--- config.mk ---
export PLATFORM = asap7
export DESIGN_NAME = inst_imm_encoder_flat
export DESIGN_NICKNAME = d
export VERILOG_FILES = /design/src/rtl/inst_imm_encoder_pkg.sv /design/src/rtl/inst_imm_encoder_if.sv /design/src/rtl/inst_imm_encoder_imm_field_pack.sv /design/src/rtl/inst_imm_encoder.sv /design/src/flat_wrapper.sv
export SDC_FILE = /design/constraint.sdc
export NUM_CORES = 1
export LEC_CHECK = 0
export BUFFER_PORTS_ARGS = -buffer_cell BUFx2_ASAP7_75t_R
export CELL_PAD_IN_SITES_DETAIL_PLACEMENT = 0
export CELL_PAD_IN_SITES_GLOBAL_PLACEMENT = 1
export CORE_ASPECT_RATIO = 0.5
export CORE_MARGIN = 2.5
export CORE_UTILIZATION = 43
export CORNER = TC
export CTS_CLUSTER_DIAMETER = 50
export DETAILED_ROUTE_END_ITERATION = 16
export PLACE_DENSITY = 0.78
export SYNTH_ARGS = -nofsm -noshare
export SYNTH_HDL_FRONTEND = slang
export SYNTH_SLANG_ARGS = --single-unit
--- constraint.sdc ---
# times in ps, capacitances in fF
create_clock -name CLK -period 360 [get_ports CLK]
set_input_delay 72 -clock CLK [delete_from_list [all_inputs] [get_ports CLK]]
set_output_delay 72 -clock CLK [all_outputs]
set_load 0.5 [all_outputs]
--- src/rtl/inst_imm_encoder_pkg.sv ---
// Shared immediate-format codes and pipeline stage record for the immediate encoder.
// The format codes must stay identical to the ones the ID-stage SIGN_EXTEND decoder uses.
package inst_imm_encoder_pkg;

  localparam logic [2:0] U_TYPE     = 3'b000;
  localparam logic [2:0] J_TYPE     = 3'b001;
  localparam logic [2:0] I_TYPE     = 3'b010;
  localparam logic [2:0] B_TYPE     = 3'b011;
  localparam logic [2:0] S_TYPE     = 3'b100;
  localparam logic [2:0] SHAMT_TYPE = 3'b101;
  localparam int         UNSIGNED_BIT = 3;

  typedef struct packed {
    logic        v;
    logic        err;
    logic [31:0] inst;
  } stage_t;

  // True when value[31:lsb] is all zeros or all ones, i.e. a valid sign extension.
  function automatic logic all_same(input logic [31:0] value, input int unsigned lsb);
    logic [31:0] mask;
    mask = 32'hFFFF_FFFF << lsb;
    return ((value & mask) == 32'h0) || ((value & mask) == mask);
  endfunction

endpackage

--- src/rtl/inst_imm_encoder_if.sv ---
// Input/output handshake bus of the immediate encoder.
// slave is the encoder's view, master is the view of whoever drives and drains it.
interface inst_imm_encoder_if;

  logic        IN_VALID;
  logic        IN_READY;
  logic [31:0] BASE_INST;
  logic [31:0] IMM;
  logic [3:0]  IMM_SEL;
  logic        OUT_VALID;
  logic        OUT_READY;
  logic [31:0] OUT_INST;
  logic        OUT_RANGE_ERR;

  modport slave (
    input  IN_VALID, BASE_INST, IMM, IMM_SEL, OUT_READY,
    output IN_READY, OUT_VALID, OUT_INST, OUT_RANGE_ERR
  );

  modport master (
    output IN_VALID, BASE_INST, IMM, IMM_SEL, OUT_READY,
    input  IN_READY, OUT_VALID, OUT_INST, OUT_RANGE_ERR
  );

endinterface

--- src/rtl/inst_imm_encoder_imm_field_pack.sv ---
// Combinational placement of an immediate into its RV32 instruction fields plus range check.
// Out-of-range immediates are still placed bit-exactly; only err reports the truncation.
module imm_field_pack
  import inst_imm_encoder_pkg::*;
(
  input  logic [31:0] base_inst,
  input  logic [31:0] imm,
  input  logic [3:0]  imm_sel,
  output logic [31:0] word,
  output logic        err
);

  always_comb begin
    word = base_inst;
    err  = 1'b0;
    case (imm_sel[2:0])
      U_TYPE: begin
        word[31:12] = imm[31:12];
        err         = |imm[11:0];
      end
      J_TYPE: begin
        word[31]    = imm[20];
        word[30:21] = imm[10:1];
        word[20]    = imm[11];
        word[19:12] = imm[19:12];
        err         = !all_same(imm, 20) || imm[0];
      end
      I_TYPE: begin
        word[31:20] = imm[11:0];
        err         = imm_sel[UNSIGNED_BIT] ? (|imm[31:12]) : !all_same(imm, 11);
      end
      B_TYPE: begin
        word[31]    = imm[12];
        word[30:25] = imm[10:5];
        word[11:8]  = imm[4:1];
        word[7]     = imm[11];
        err         = !all_same(imm, 12) || imm[0];
      end
      S_TYPE: begin
        word[31:25] = imm[11:5];
        word[11:7]  = imm[4:0];
        err         = !all_same(imm, 11);
      end
      SHAMT_TYPE: begin
        word[24:20] = imm[4:0];
        err         = |imm[31:5];
      end
      default: err = 1'b1;
    endcase
  end

endmodule

--- src/rtl/inst_imm_encoder.sv ---
// Two-stage pipelined immediate encoder for the debug/program-load path (inverse of SIGN_EXTEND).
// S1 holds the freshly packed word, S2 is the output register; a saturating counter tracks errors.
module inst_imm_encoder
  import inst_imm_encoder_pkg::*;
#(
  parameter int ERR_CNT_W = 8
) (
  input  logic                 CLK,
  input  logic                 RESET_N,
  input  logic                 FLUSH,
  inst_imm_encoder_if.slave    bus,
  output logic [ERR_CNT_W-1:0] ERR_COUNT
);

  logic [31:0] packed_word;
  logic        packed_err;
  stage_t      s1;
  stage_t      s2;
  logic        s1_adv;
  logic        s2_adv;
  logic        in_fire;
  logic        out_fire;

  imm_field_pack u_pack (
    .base_inst (bus.BASE_INST),
    .imm       (bus.IMM),
    .imm_sel   (bus.IMM_SEL),
    .word      (packed_word),
    .err       (packed_err)
  );

  assign s2_adv       = !s2.v || bus.OUT_READY;
  assign s1_adv       = !s1.v || s2_adv;
  assign bus.IN_READY = s1_adv && !FLUSH;
  assign in_fire      = bus.IN_VALID && bus.IN_READY;
  assign out_fire     = s2.v && bus.OUT_READY;

  // Payloads only load on a real transfer so a stalled output word never changes under the consumer.
  always_ff @(posedge CLK or negedge RESET_N) begin
    if (!RESET_N) begin
      s1 <= '0;
      s2 <= '0;
    end else if (FLUSH) begin
      s1.v <= 1'b0;
      s2.v <= 1'b0;
    end else begin
      if (s2_adv) begin
        s2.v <= s1.v;
        if (s1.v) begin
          s2.inst <= s1.inst;
          s2.err  <= s1.err;
        end
      end
      if (s1_adv) begin
        s1.v <= in_fire;
        if (in_fire) begin
          s1.inst <= packed_word;
          s1.err  <= packed_err;
        end
      end
    end
  end

  // Counts completed error transfers, including one that completes in a FLUSH cycle.
  always_ff @(posedge CLK or negedge RESET_N) begin
    if (!RESET_N) begin
      ERR_COUNT <= '0;
    end else if (out_fire && s2.err && (ERR_COUNT != '1)) begin
      ERR_COUNT <= ERR_COUNT + 1'b1;
    end
  end

  assign bus.OUT_VALID     = s2.v;
  assign bus.OUT_INST      = s2.inst;
  assign bus.OUT_RANGE_ERR = s2.err;

endmodule
--- src/flat_wrapper.sv ---
// flat-port wrapper written by rule: the top's interface ports become plain ports
module inst_imm_encoder_flat import inst_imm_encoder_pkg::*;
#(
  parameter int ERR_CNT_W = 8
)
  (CLK, RESET_N, FLUSH, ERR_COUNT, bus_IN_VALID, bus_BASE_INST, bus_IMM, bus_IMM_SEL, bus_OUT_READY, bus_IN_READY, bus_OUT_VALID, bus_OUT_INST, bus_OUT_RANGE_ERR);
  inst_imm_encoder_if bus_i ();
  input  logic CLK;
  input  logic RESET_N;
  input  logic FLUSH;
  output logic [ERR_CNT_W-1:0] ERR_COUNT;
  input wire logic [$bits(bus_i.IN_VALID)-1:0] bus_IN_VALID;
  input wire logic [$bits(bus_i.BASE_INST)-1:0] bus_BASE_INST;
  input wire logic [$bits(bus_i.IMM)-1:0] bus_IMM;
  input wire logic [$bits(bus_i.IMM_SEL)-1:0] bus_IMM_SEL;
  input wire logic [$bits(bus_i.OUT_READY)-1:0] bus_OUT_READY;
  output wire logic [$bits(bus_i.IN_READY)-1:0] bus_IN_READY;
  output wire logic [$bits(bus_i.OUT_VALID)-1:0] bus_OUT_VALID;
  output wire logic [$bits(bus_i.OUT_INST)-1:0] bus_OUT_INST;
  output wire logic [$bits(bus_i.OUT_RANGE_ERR)-1:0] bus_OUT_RANGE_ERR;
  assign bus_i.IN_VALID = bus_IN_VALID;
  assign bus_i.BASE_INST = bus_BASE_INST;
  assign bus_i.IMM = bus_IMM;
  assign bus_i.IMM_SEL = bus_IMM_SEL;
  assign bus_i.OUT_READY = bus_OUT_READY;
  assign bus_IN_READY = bus_i.IN_READY;
  assign bus_OUT_VALID = bus_i.OUT_VALID;
  assign bus_OUT_INST = bus_i.OUT_INST;
  assign bus_OUT_RANGE_ERR = bus_i.OUT_RANGE_ERR;
  inst_imm_encoder #(.ERR_CNT_W(ERR_CNT_W)) u_core (.CLK(CLK), .RESET_N(RESET_N), .FLUSH(FLUSH), .bus(bus_i), .ERR_COUNT(ERR_COUNT));
endmodule
==> reports/metrics.cfg, run 1 <==
[status]
status=finished, final reports clean

[cts]
cts_setup_buffers=0
cts_made_buffers=9
htreeDepth=3
cts_root_buf=BUFx4
cts_tree=done
clk_pin_slew_ps=26
cts_hold_buf=0
cts_sinks=76
cts.path.max_buffers=2
insertion_delay_ps=63
cts_resized=0

[worst_setup_path]
crit_path_max_fanout=5
reg2reg_depth=6
r2r_end=u_core.s1[32]$_DFFE_PN0P_
reg2reg_from=u_core.bus.OUT_VALID$_DFFE_PN0P_
path_buf_inv=0
start_kind=register
cp.arrival_ps=337
cp_top_family=simple AND/OR/NAND/NOR gates
crit_required_ps=406
max_stage_delay_ps=81
crit_path_cell_trace=NOR3x1 > OR3x1 > AND2x2 > OR4x1 > OA33x2 > NAND2x2
critPathCaptureType=register
worstSetupEndpoint=u_core.s1[32]$_DFFE_PN0P_
slowest_stage=DFFASRHQNx1
cp_num_cells=6
worstSetupPathType=register to register
worstSetupStartpoint=u_core.bus.OUT_VALID$_DFFE_PN0P_
worst-r2r-setup-slack_ps=68

[synthesis]
synth_cell_types=29
ys_ff_latch=76
yosysTopAreaCell=DFFASRHQNx1
yosys_warnings=1
syn_inst=421
yosysTopAreaCellShare=0.483
netlist_area_um2=59.6
synth_area_leaders=DFFASRHQNx1 48%, NAND2x1 8.8%, OA21x2 8.6%
syn_avg_cell_area_um2=0.142
ys_seq_area_frac=0.483

[placement]
port_buffers=115
gp_congestion=0.539
dp.final_hpwl_mm=1.20
post_dp_cell_area_um2=72.4

[global_routing]
grt_max_degree=55
grt_pass1_vias=4156
globalRouteOverflowTotal=0
grt_usage=0.0610
grt_pass1_wl_mm=2.21

[hold_path]
hp-class=primary input to async pin

[sta]
worst_slew_pin_slew_ps=103
skew_ps=4.28
setup_violations=0
rsz0062_at_grt=false
hold_violations=0
drv_slew=0
relSlewSlack=0.678
setup-tns-final_ps=0
max_freq_ghz=3.43
timing.final.crit_period_ps=292
period_share=0.810

[layout]
fin_nets=682
drive_above_1_share=0.377
finalInstanceArea_um2=74.0
antenna_cells=0
syn_to_final_growth_pct=24.1
mostFrequentLayoutCells=115 x BUFx2, 76 x DFFASRHQNx1, 76 x TIEHIx1
final_common_cell=BUFx2

[pwr]
p_seq_frac=0.473
switching_share=0.318
power_density_nw_per_um2=9380
p_leak_uw=0.0498
intPower_uw=474
p_sw_uw=220
combPwrFrac=0.304
vdd_drop_max_mv=4.47
clock_power_share=0.223
total_power_uw=694

[route]
routed_wl_mm=1.48
vias=4426
wl_per_cell_um=2.19
wl_m4_um=199
firstDrtPassIters=4
drc_errors=0
wl_m3_um=590
ant_nets=0
vias_per_cell=6.58
m2Wirelength_um=559
drt_iter0_drc=156

[job]
drv_cap=0

[die]
die_y_um=13.3
start_util=0.444
core_area_um2=134
fp-row-count=30
die-area_um2=289
die_w_um=21.7
io_pins=116

routing by layer:
metal  track usage  up-vias  part of all wire
M7               0        -                 0
M6               0        0                 0
M4          0.0395       88              0.13
M1               -     1715                 -
M3          0.0984      261              0.40
M5          0.0339        0             0.085
M2           0.132     2362              0.38
worst reg2reg max path: stages (launching register included):
cell and delay, ps:
DFFASRHQNx1 81, NOR3x1 31, OR3x1 43, AND2x2 28
OR4x1 38, OA33x2 40, NAND2x2 12
flip-flops by register name, indices dropped and copies added, names as in the netlist:
| register | count |
|---|---|
| u_core.bus.OUT_RANGE_ERR | 1 |
| u_core.s1 | 34 |
| u_core.bus.OUT_INST | 32 |
| u_core.bus.OUT_VALID | 1 |
| u_core.ERR_COUNT | 8 |
power by group through the flow:
stage | clock network (uW) | logic, uW | registers (uW)
final | 155 | 211 | 328
after global routing | 165 | 226 | 332
after CTS | 157 | 215 | 329
after detailed placement | 0 | 214 | 336
after global placement | 0 | 213 | 335
after floorplan | 0 | 137 | 330
synth_stat cells:
cell type and instances:
OAI21x1 1, AO32x1 2, OR4x1 9, BUFx2 17, OR3x1 7, AND4x1 6
OR5x1 1, NOR2x1 16, AO222x2 4, AOI21x1 12, AO221x1 10, OA211x2 16
AND2x2 12, TIEHIx1 1, AND5x1 1, AOI211x1 2, AND3x1 14, BUFx3 4
NOR3x1 2, AO22x1 5, INVx1 67, OA21x2 50, DFFASRHQNx1 76, OR2x2 4
OA33x2 1, NAND2x2 1, NAND2x1 60, XNOR2x2 5, AO21x1 15
final cells by class:
cell class / instances / area (um2)
repair buffers: 123 / 9.37
flip-flops and latches: 76 / 28.8
fillers: 773 / 60.3
well taps: 60 / 1.75
inverters: 67 / 2.93
multi-input cells: 256 / 26.3
tie cells: 76 / 3.32
clock buffers: 10 / 1.12
clock inverters: 5 / 0.437
worst min path at each step:
stage / from / to / slack [ps] / depth (start not counted)
after floorplan: RESET_N / u_core.ERR_COUNT[0]$_DFFE_PN0P_ / 51 / 0
after global placement: u_core.s1[17]$_DFFE_PN0P_ / u_core.s1[17]$_DFFE_PN0P_ / 60 / 1
after detailed placement: u_core.s1[18]$_DFFE_PN0P_ / u_core.s1[18]$_DFFE_PN0P_ / 60 / 1
after CTS: RESET_N / u_core.ERR_COUNT[5]$_DFFE_PN0P_ / 18 / 1
after global routing: RESET_N / u_core.ERR_COUNT[4]$_DFFE_PN0P_ / 17 / 1
final: RESET_N / u_core.ERR_COUNT[5]$_DFFE_PN0P_ / 18 / 1
metrics by stage:
stage	worst slack [ps]	hold WS, ps	util	instances
3_5_place_dp	55.9	60.2	0.540	658
3_3_place_gp	60.9	60.1	0.540	658
5_1_grt	56.0	17.1	0.551	673
2_1_floorplan	91.7	50.8	-	496
6_report	68.5	18.0	0.551	673
4_1_cts	67.7	18.3	0.551	673
kinds of logic (layout without fill, tap and decap cells):
logic type	Yosys count	in the layout	share of synthesized area
AOI/OAI and AO/OA	118	118	0.224
xor gates and xnor gates	5	5	0.0134
buffers and inverters	88	205	0.0758
DFF	76	76	0.483
other	1	76	0.000733
and+or+nand+nor	133	133	0.203
Power figures use the tool's default switching activity.
==> run 2: changes to the inputs <==
==> constraint.sdc (replaced) <==
# times in ps, capacitances in fF
create_clock -name CLK -period 290 [get_ports CLK]
set_input_delay 58 -clock CLK [delete_from_list [all_inputs] [get_ports CLK]]
set_output_delay 58 -clock CLK [all_outputs]
set_load 0.5 [all_outputs]
==> run 2 against run 1 <==
Net effect:
- flip-flop and latch count stayed put
- first-iteration DRC count is 12% lower
- register-to-register slack worse by 46 ps
- largest power group unchanged
- largest cell class unchanged
- critical path type unchanged
- wire length is 0.20% higher
- hold slack worse by 9.4 ps
- worst setup slack worse by 46 ps
- core utilization is 0.63 points higher
- fmax is 8.9% higher
- non-clock buffer count is 8 higher
- clock skew is 0.19 ps higher
- sequential share of layout area is 0.44 points lower
==> reports/metrics.cfg, run 2 (same netlist as run 1, synthesis figures left out) <==
[status]
status=finished, final reports clean

[sta]
relSlewSlack=0.603
period_share=0.923
drv_slew=0
setup_violations=0
fin_ws_ps=22.3
max_freq_ghz=3.74
setup-tns-final_ps=0
skew_ps=4.47
rsz0062_at_grt=false
hold_violations=0
worst_slew_pin_slew_ps=127
timing.final.crit_period_ps=268

[worst_setup_path]
crit_path_max_fanout=3
cp.arrival_ps=314
start_kind=register
worstSetupPathType=register to register
crit_required_ps=336
critPathCaptureType=register

[global_routing]
grt_max_degree=53
grt_pass1_vias=4123
grt-busiest-layer=M2
globalRouteOverflowTotal=0
use_m4=0.0390
use_m3=0.0991
grt_pass1_wl_mm=2.25
grt_usage=0.0619
grt_use_m2=0.138

[layout]
fin_nets=690
largest_reg_flops=34
multi_input_area_um2=26.3
top_register=u_core.s1
syn_to_final_growth_pct=25.5
drive_above_1_share=0.385
final_common_cell=BUFx2
fin_util=0.557
regArea_um2=28.8
antenna_cells=0
n_fill_cell=777
mostFrequentLayoutCells=115 x BUFx2, 76 x DFFASRHQNx1, 76 x TIEHIx1
final_cells=681

[route]
wl_m4_um=199
m2Wirelength_um=563
routed_wl_mm=1.48
drt_iter0_drc=137
wl_per_cell_um=2.17
vias=4483
drc_errors=0
vias_per_cell=6.58
ant_nets=0
wl_m3_um=587
firstDrtPassIters=4

[placement]
pre_cts_slack_ps=9.19
dp_cells=666
dp.final_hpwl_mm=1.20
port_buffers=115
gp_congestion=0.542

[pwr]
power_density_nw_per_um2=11700
vdd_drop_max_mv=4.63
total_power_uw=876
p_leak_uw=0.0510

[die]
io_pins=116
start_util=0.444
die_y_um=13.3
die-area_um2=289
die_w_um=21.7
fp-row-count=30
core_area_um2=134

[cts]
cts_resized=0
htreeDepth=3
cts.path.max_buffers=2
cts_made_buffers=9
clk_pin_slew_ps=25
insertion_delay_ps=63
cts_root_buf=BUFx4
cts_hold_buf=0
cts_setup_buffers=0
cts_sinks=76
cts_tree=done

[job]
drv_cap=0

[hold_path]
hp-class=primary input to async pin

-- run 2: cell types whose count changed in the layout (fill, tap and decap cells not counted) --
cell,before,now
BUFx10,2,3
BUFx3,4,12
INVx3,3,1
INVx4,0,1
-- run 2: worst max-delay path, cell delays in order (launching register included) --
cell and delay, ps:
DFFASRHQNx1 68, NOR3x1 24, OR3x1 39, AND2x2 27, OR4x1 39, OA33x2 41, NAND2x2 12
-- run 2: cell type report --
cell class	instances	area share
well taps	60	0.0234
clock buffers	11	0.0177
flip-flops and latches	76	0.385
repair buffers	131	0.135
inverters	67	0.0392
clock inverters	4	0.00506
multi-input cells	256	0.351
tie cells	76	0.0444
-- run 2: worst paths after layout --
path | startpoint | endpoint | slack (ps) | cells after the start
worst max-delay path | u_core.bus.OUT_VALID$_DFFE_PN0P_ | u_core.s1[32]$_DFFE_PN0P_ | 22 | 6
worst min-delay path | RESET_N | u_core.ERR_COUNT[6]$_DFFE_PN0P_ | 9 | 1
worst max register to register | u_core.bus.OUT_VALID$_DFFE_PN0P_ | u_core.s1[32]$_DFFE_PN0P_ | 22 | 6
worst min register to register | u_core.s1[10]$_DFFE_PN0P_ | u_core.s1[10]$_DFFE_PN0P_ | 59 | 1
max in group asynchronous | RESET_N | u_core.s1[13]$_DFFE_PN0P_ | 190 | 2
min in group CLK | bus_BASE_INST[3] | u_core.s1[3]$_DFFE_PN0P_ | 10 | 2
-- run 2: where the power goes --
group	total (uW)	internal, uW	switching [uW]
registers	407	366	40.8
logic	265	145	119
clock network	205	92.3	113
total	876	603	273
-- run 2: layer usage --
metal,up-vias,share of wire
M3,281,0.40
M2,2383,0.38
M7,-,0
M5,2,0.085
M1,1731,-
M4,86,0.13
M6,0,0.00068
-- run 2: per-stage QoR --
stage,instance area (um2),hold WS [ps]
after global placement,73.1,59.9
after detailed placement,73.1,60.3
final,74.9,8.58
after CTS,74.9,7.59
after global routing,74.9,6.46
after floorplan,62.9,36.8
==> run 3: changes to the inputs <==
--- a/config.mk
+++ b/config.mk
@@ -14,7 +14,7 @@
 export CORNER = TC
 export CTS_CLUSTER_DIAMETER = 50
 export DETAILED_ROUTE_END_ITERATION = 16
-export PLACE_DENSITY = 0.78
+export PLACE_DENSITY_LB_ADDON = 0.2
 export SYNTH_ARGS = -nofsm -noshare
 export SYNTH_HDL_FRONTEND = slang
 export SYNTH_SLANG_ARGS = --single-unit
==> run 3 against run 2 <==
Net effect:
- critical path type is now register to output pin
- register-to-register slack got worse by 2 ps
- count of clock-buffer cells in the layout rose by 1
- power barely moved
- critical endpoint is now bus_IN_READY
==> reports/metrics.cfg, run 3 (same netlist as run 1, synthesis figures left out) <==
[hold_path]
hp-class=primary input to async pin

[layout]
antenna_cells=0
final_cells=680
n_fill_cell=773
drive_above_1_share=0.384
fin_util=0.557
mostFrequentLayoutCells=116 x BUFx2, 76 x DFFASRHQNx1, 76 x TIEHIx1
syn_to_final_growth_pct=25.4
fin_nets=688
top_register=u_core.s1
final_common_cell=BUFx2
largest_reg_flops=34

[sta]
setup_violations=0
setup-tns-final_ps=0
rsz0062_at_grt=false
fin_ws_ps=18.3
timing.final.crit_period_ps=272
hold_violations=0
max_freq_ghz=3.68
worst_slew_pin_slew_ps=107
skew_ps=4.03
drv_slew=0
period_share=0.937
relSlewSlack=0.665

[worst_setup_path]
crit_path_cell_trace=NOR3x1 > BUFx3 > NOR2x1 > BUFx2
path_buf_inv=2
reg2reg_from=u_core.bus.OUT_VALID$_DFFE_PN0P_
crit_required_ps=232
slowest_stage=DFFASRHQNx1
max_stage_delay_ps=72
worstSetupPathType=register to output pin
worst-r2r-setup-slack_ps=21
critPathCaptureType=output pin
r2r_end=u_core.ERR_COUNT[5]$_DFFE_PN0P_
crit_path_max_fanout=2
cp_top_family=flip-flops
start_kind=register
cp.arrival_ps=214
reg2reg_depth=6

[cts]
insertion_delay_ps=63
clk_pin_slew_ps=25
cts_made_buffers=9
cts_tree=done
cts_sinks=76
cts_setup_buffers=0
htreeDepth=3
cts_hold_buf=0
cts_resized=0
cts_root_buf=BUFx4
cts.path.max_buffers=2

[placement]
dp.final_hpwl_mm=1.16
gp_congestion=0.542
port_buffers=115
pre_cts_slack_ps=12.8
dp_cells=664

[global_routing]
globalRouteOverflowTotal=0
grt_pass1_vias=4030
grt_pass1_wl_mm=2.16
grt_max_degree=43
grt_usage=0.0592

[route]
wl_per_cell_um=2.12
drc_errors=0
firstDrtPassIters=4
ant_nets=0
drt_iter0_drc=170
vias=4460
vias_per_cell=6.56
routed_wl_mm=1.44

[die]
die-area_um2=289
die_w_um=21.7
fp-row-count=30
io_pins=116
die_y_um=13.3
core_area_um2=134
start_util=0.444

[status]
status=finished, final reports clean

[pwr]
vdd_drop_max_mv=4.73
p_leak_uw=0.0510
power_density_nw_per_um2=11700

[job]
drv_cap=0

==> run 3: worst max path at each step <==
stage	startpoint	endpoint	slack, ps	cells past startpoint
4_1_cts	u_core.bus.OUT_VALID$_DFFE_PN0P_	bus_IN_READY	19	4
6_report	u_core.bus.OUT_VALID$_DFFE_PN0P_	bus_IN_READY	18	4
3_3_place_gp	bus_OUT_READY	u_core.s1[32]$_DFFE_PN0P_	14	7
3_5_place_dp	bus_OUT_READY	u_core.s1[32]$_DFFE_PN0P_	13	7
2_1_floorplan	u_core.bus.OUT_VALID$_DFFE_PN0P_	u_core.s1[32]$_DFFE_PN0P_	22	6
5_1_grt	u_core.bus.OUT_VALID$_DFFE_PN0P_	bus_IN_READY	11	4
==> run 3: worst register-to-register path, stage delays in order (launching register included) <==
cell and delay (ps):
DFFASRHQNx1 72, BUFx3 30, OR3x1 36, AOI211x1 24, AND4x1 44, AND2x2 26, XNOR2x2 22
==> run 3: power by group <==
part	switching [uW]	internal [uW]
clock network	113	92.6
logic	120	145
registers	40.1	366
==> run 3: final cells by class <==
cell class | count | area (um2) | share of cell area
Tie cell | 76 | 3.32 | 0.0445
Tap cell | 60 | 1.75 | 0.0234
Clock buffer | 12 | 1.37 | 0.0183
Timing Repair Buffer | 129 | 9.96 | 0.133
Sequential cell | 76 | 28.8 | 0.385
Clock inverter | 4 | 0.379 | 0.00507
Multi-Input combinational cell | 256 | 26.3 | 0.351
Inverter | 67 | 2.93 | 0.0392
==> run 3: metrics by stage <==
step	hold slack (ps)	total power (uW)	cell area (um2)
after global placement	60.1	681	73.0
after CTS	5.18	885	74.8
after detailed placement	60.5	683	73.0
final	4.83	876	74.8
after floorplan	36.8	580	62.9
after global routing	3.54	911	74.8
==> run 3: routing by layer <==
layer | GRT usage | share of wire | vias to the layer above | wire length, um
M1 | - | - | 1728 | -
M3 | 0.0983 | 0.41 | 264 | 588
M6 | 0 | 0 | 0 | 0
M5 | 0.0315 | 0.082 | 0 | 119
M2 | 0.126 | 0.37 | 2392 | 536
M4 | 0.0393 | 0.14 | 76 | 198
M7 | 0 | 0 | - | 0
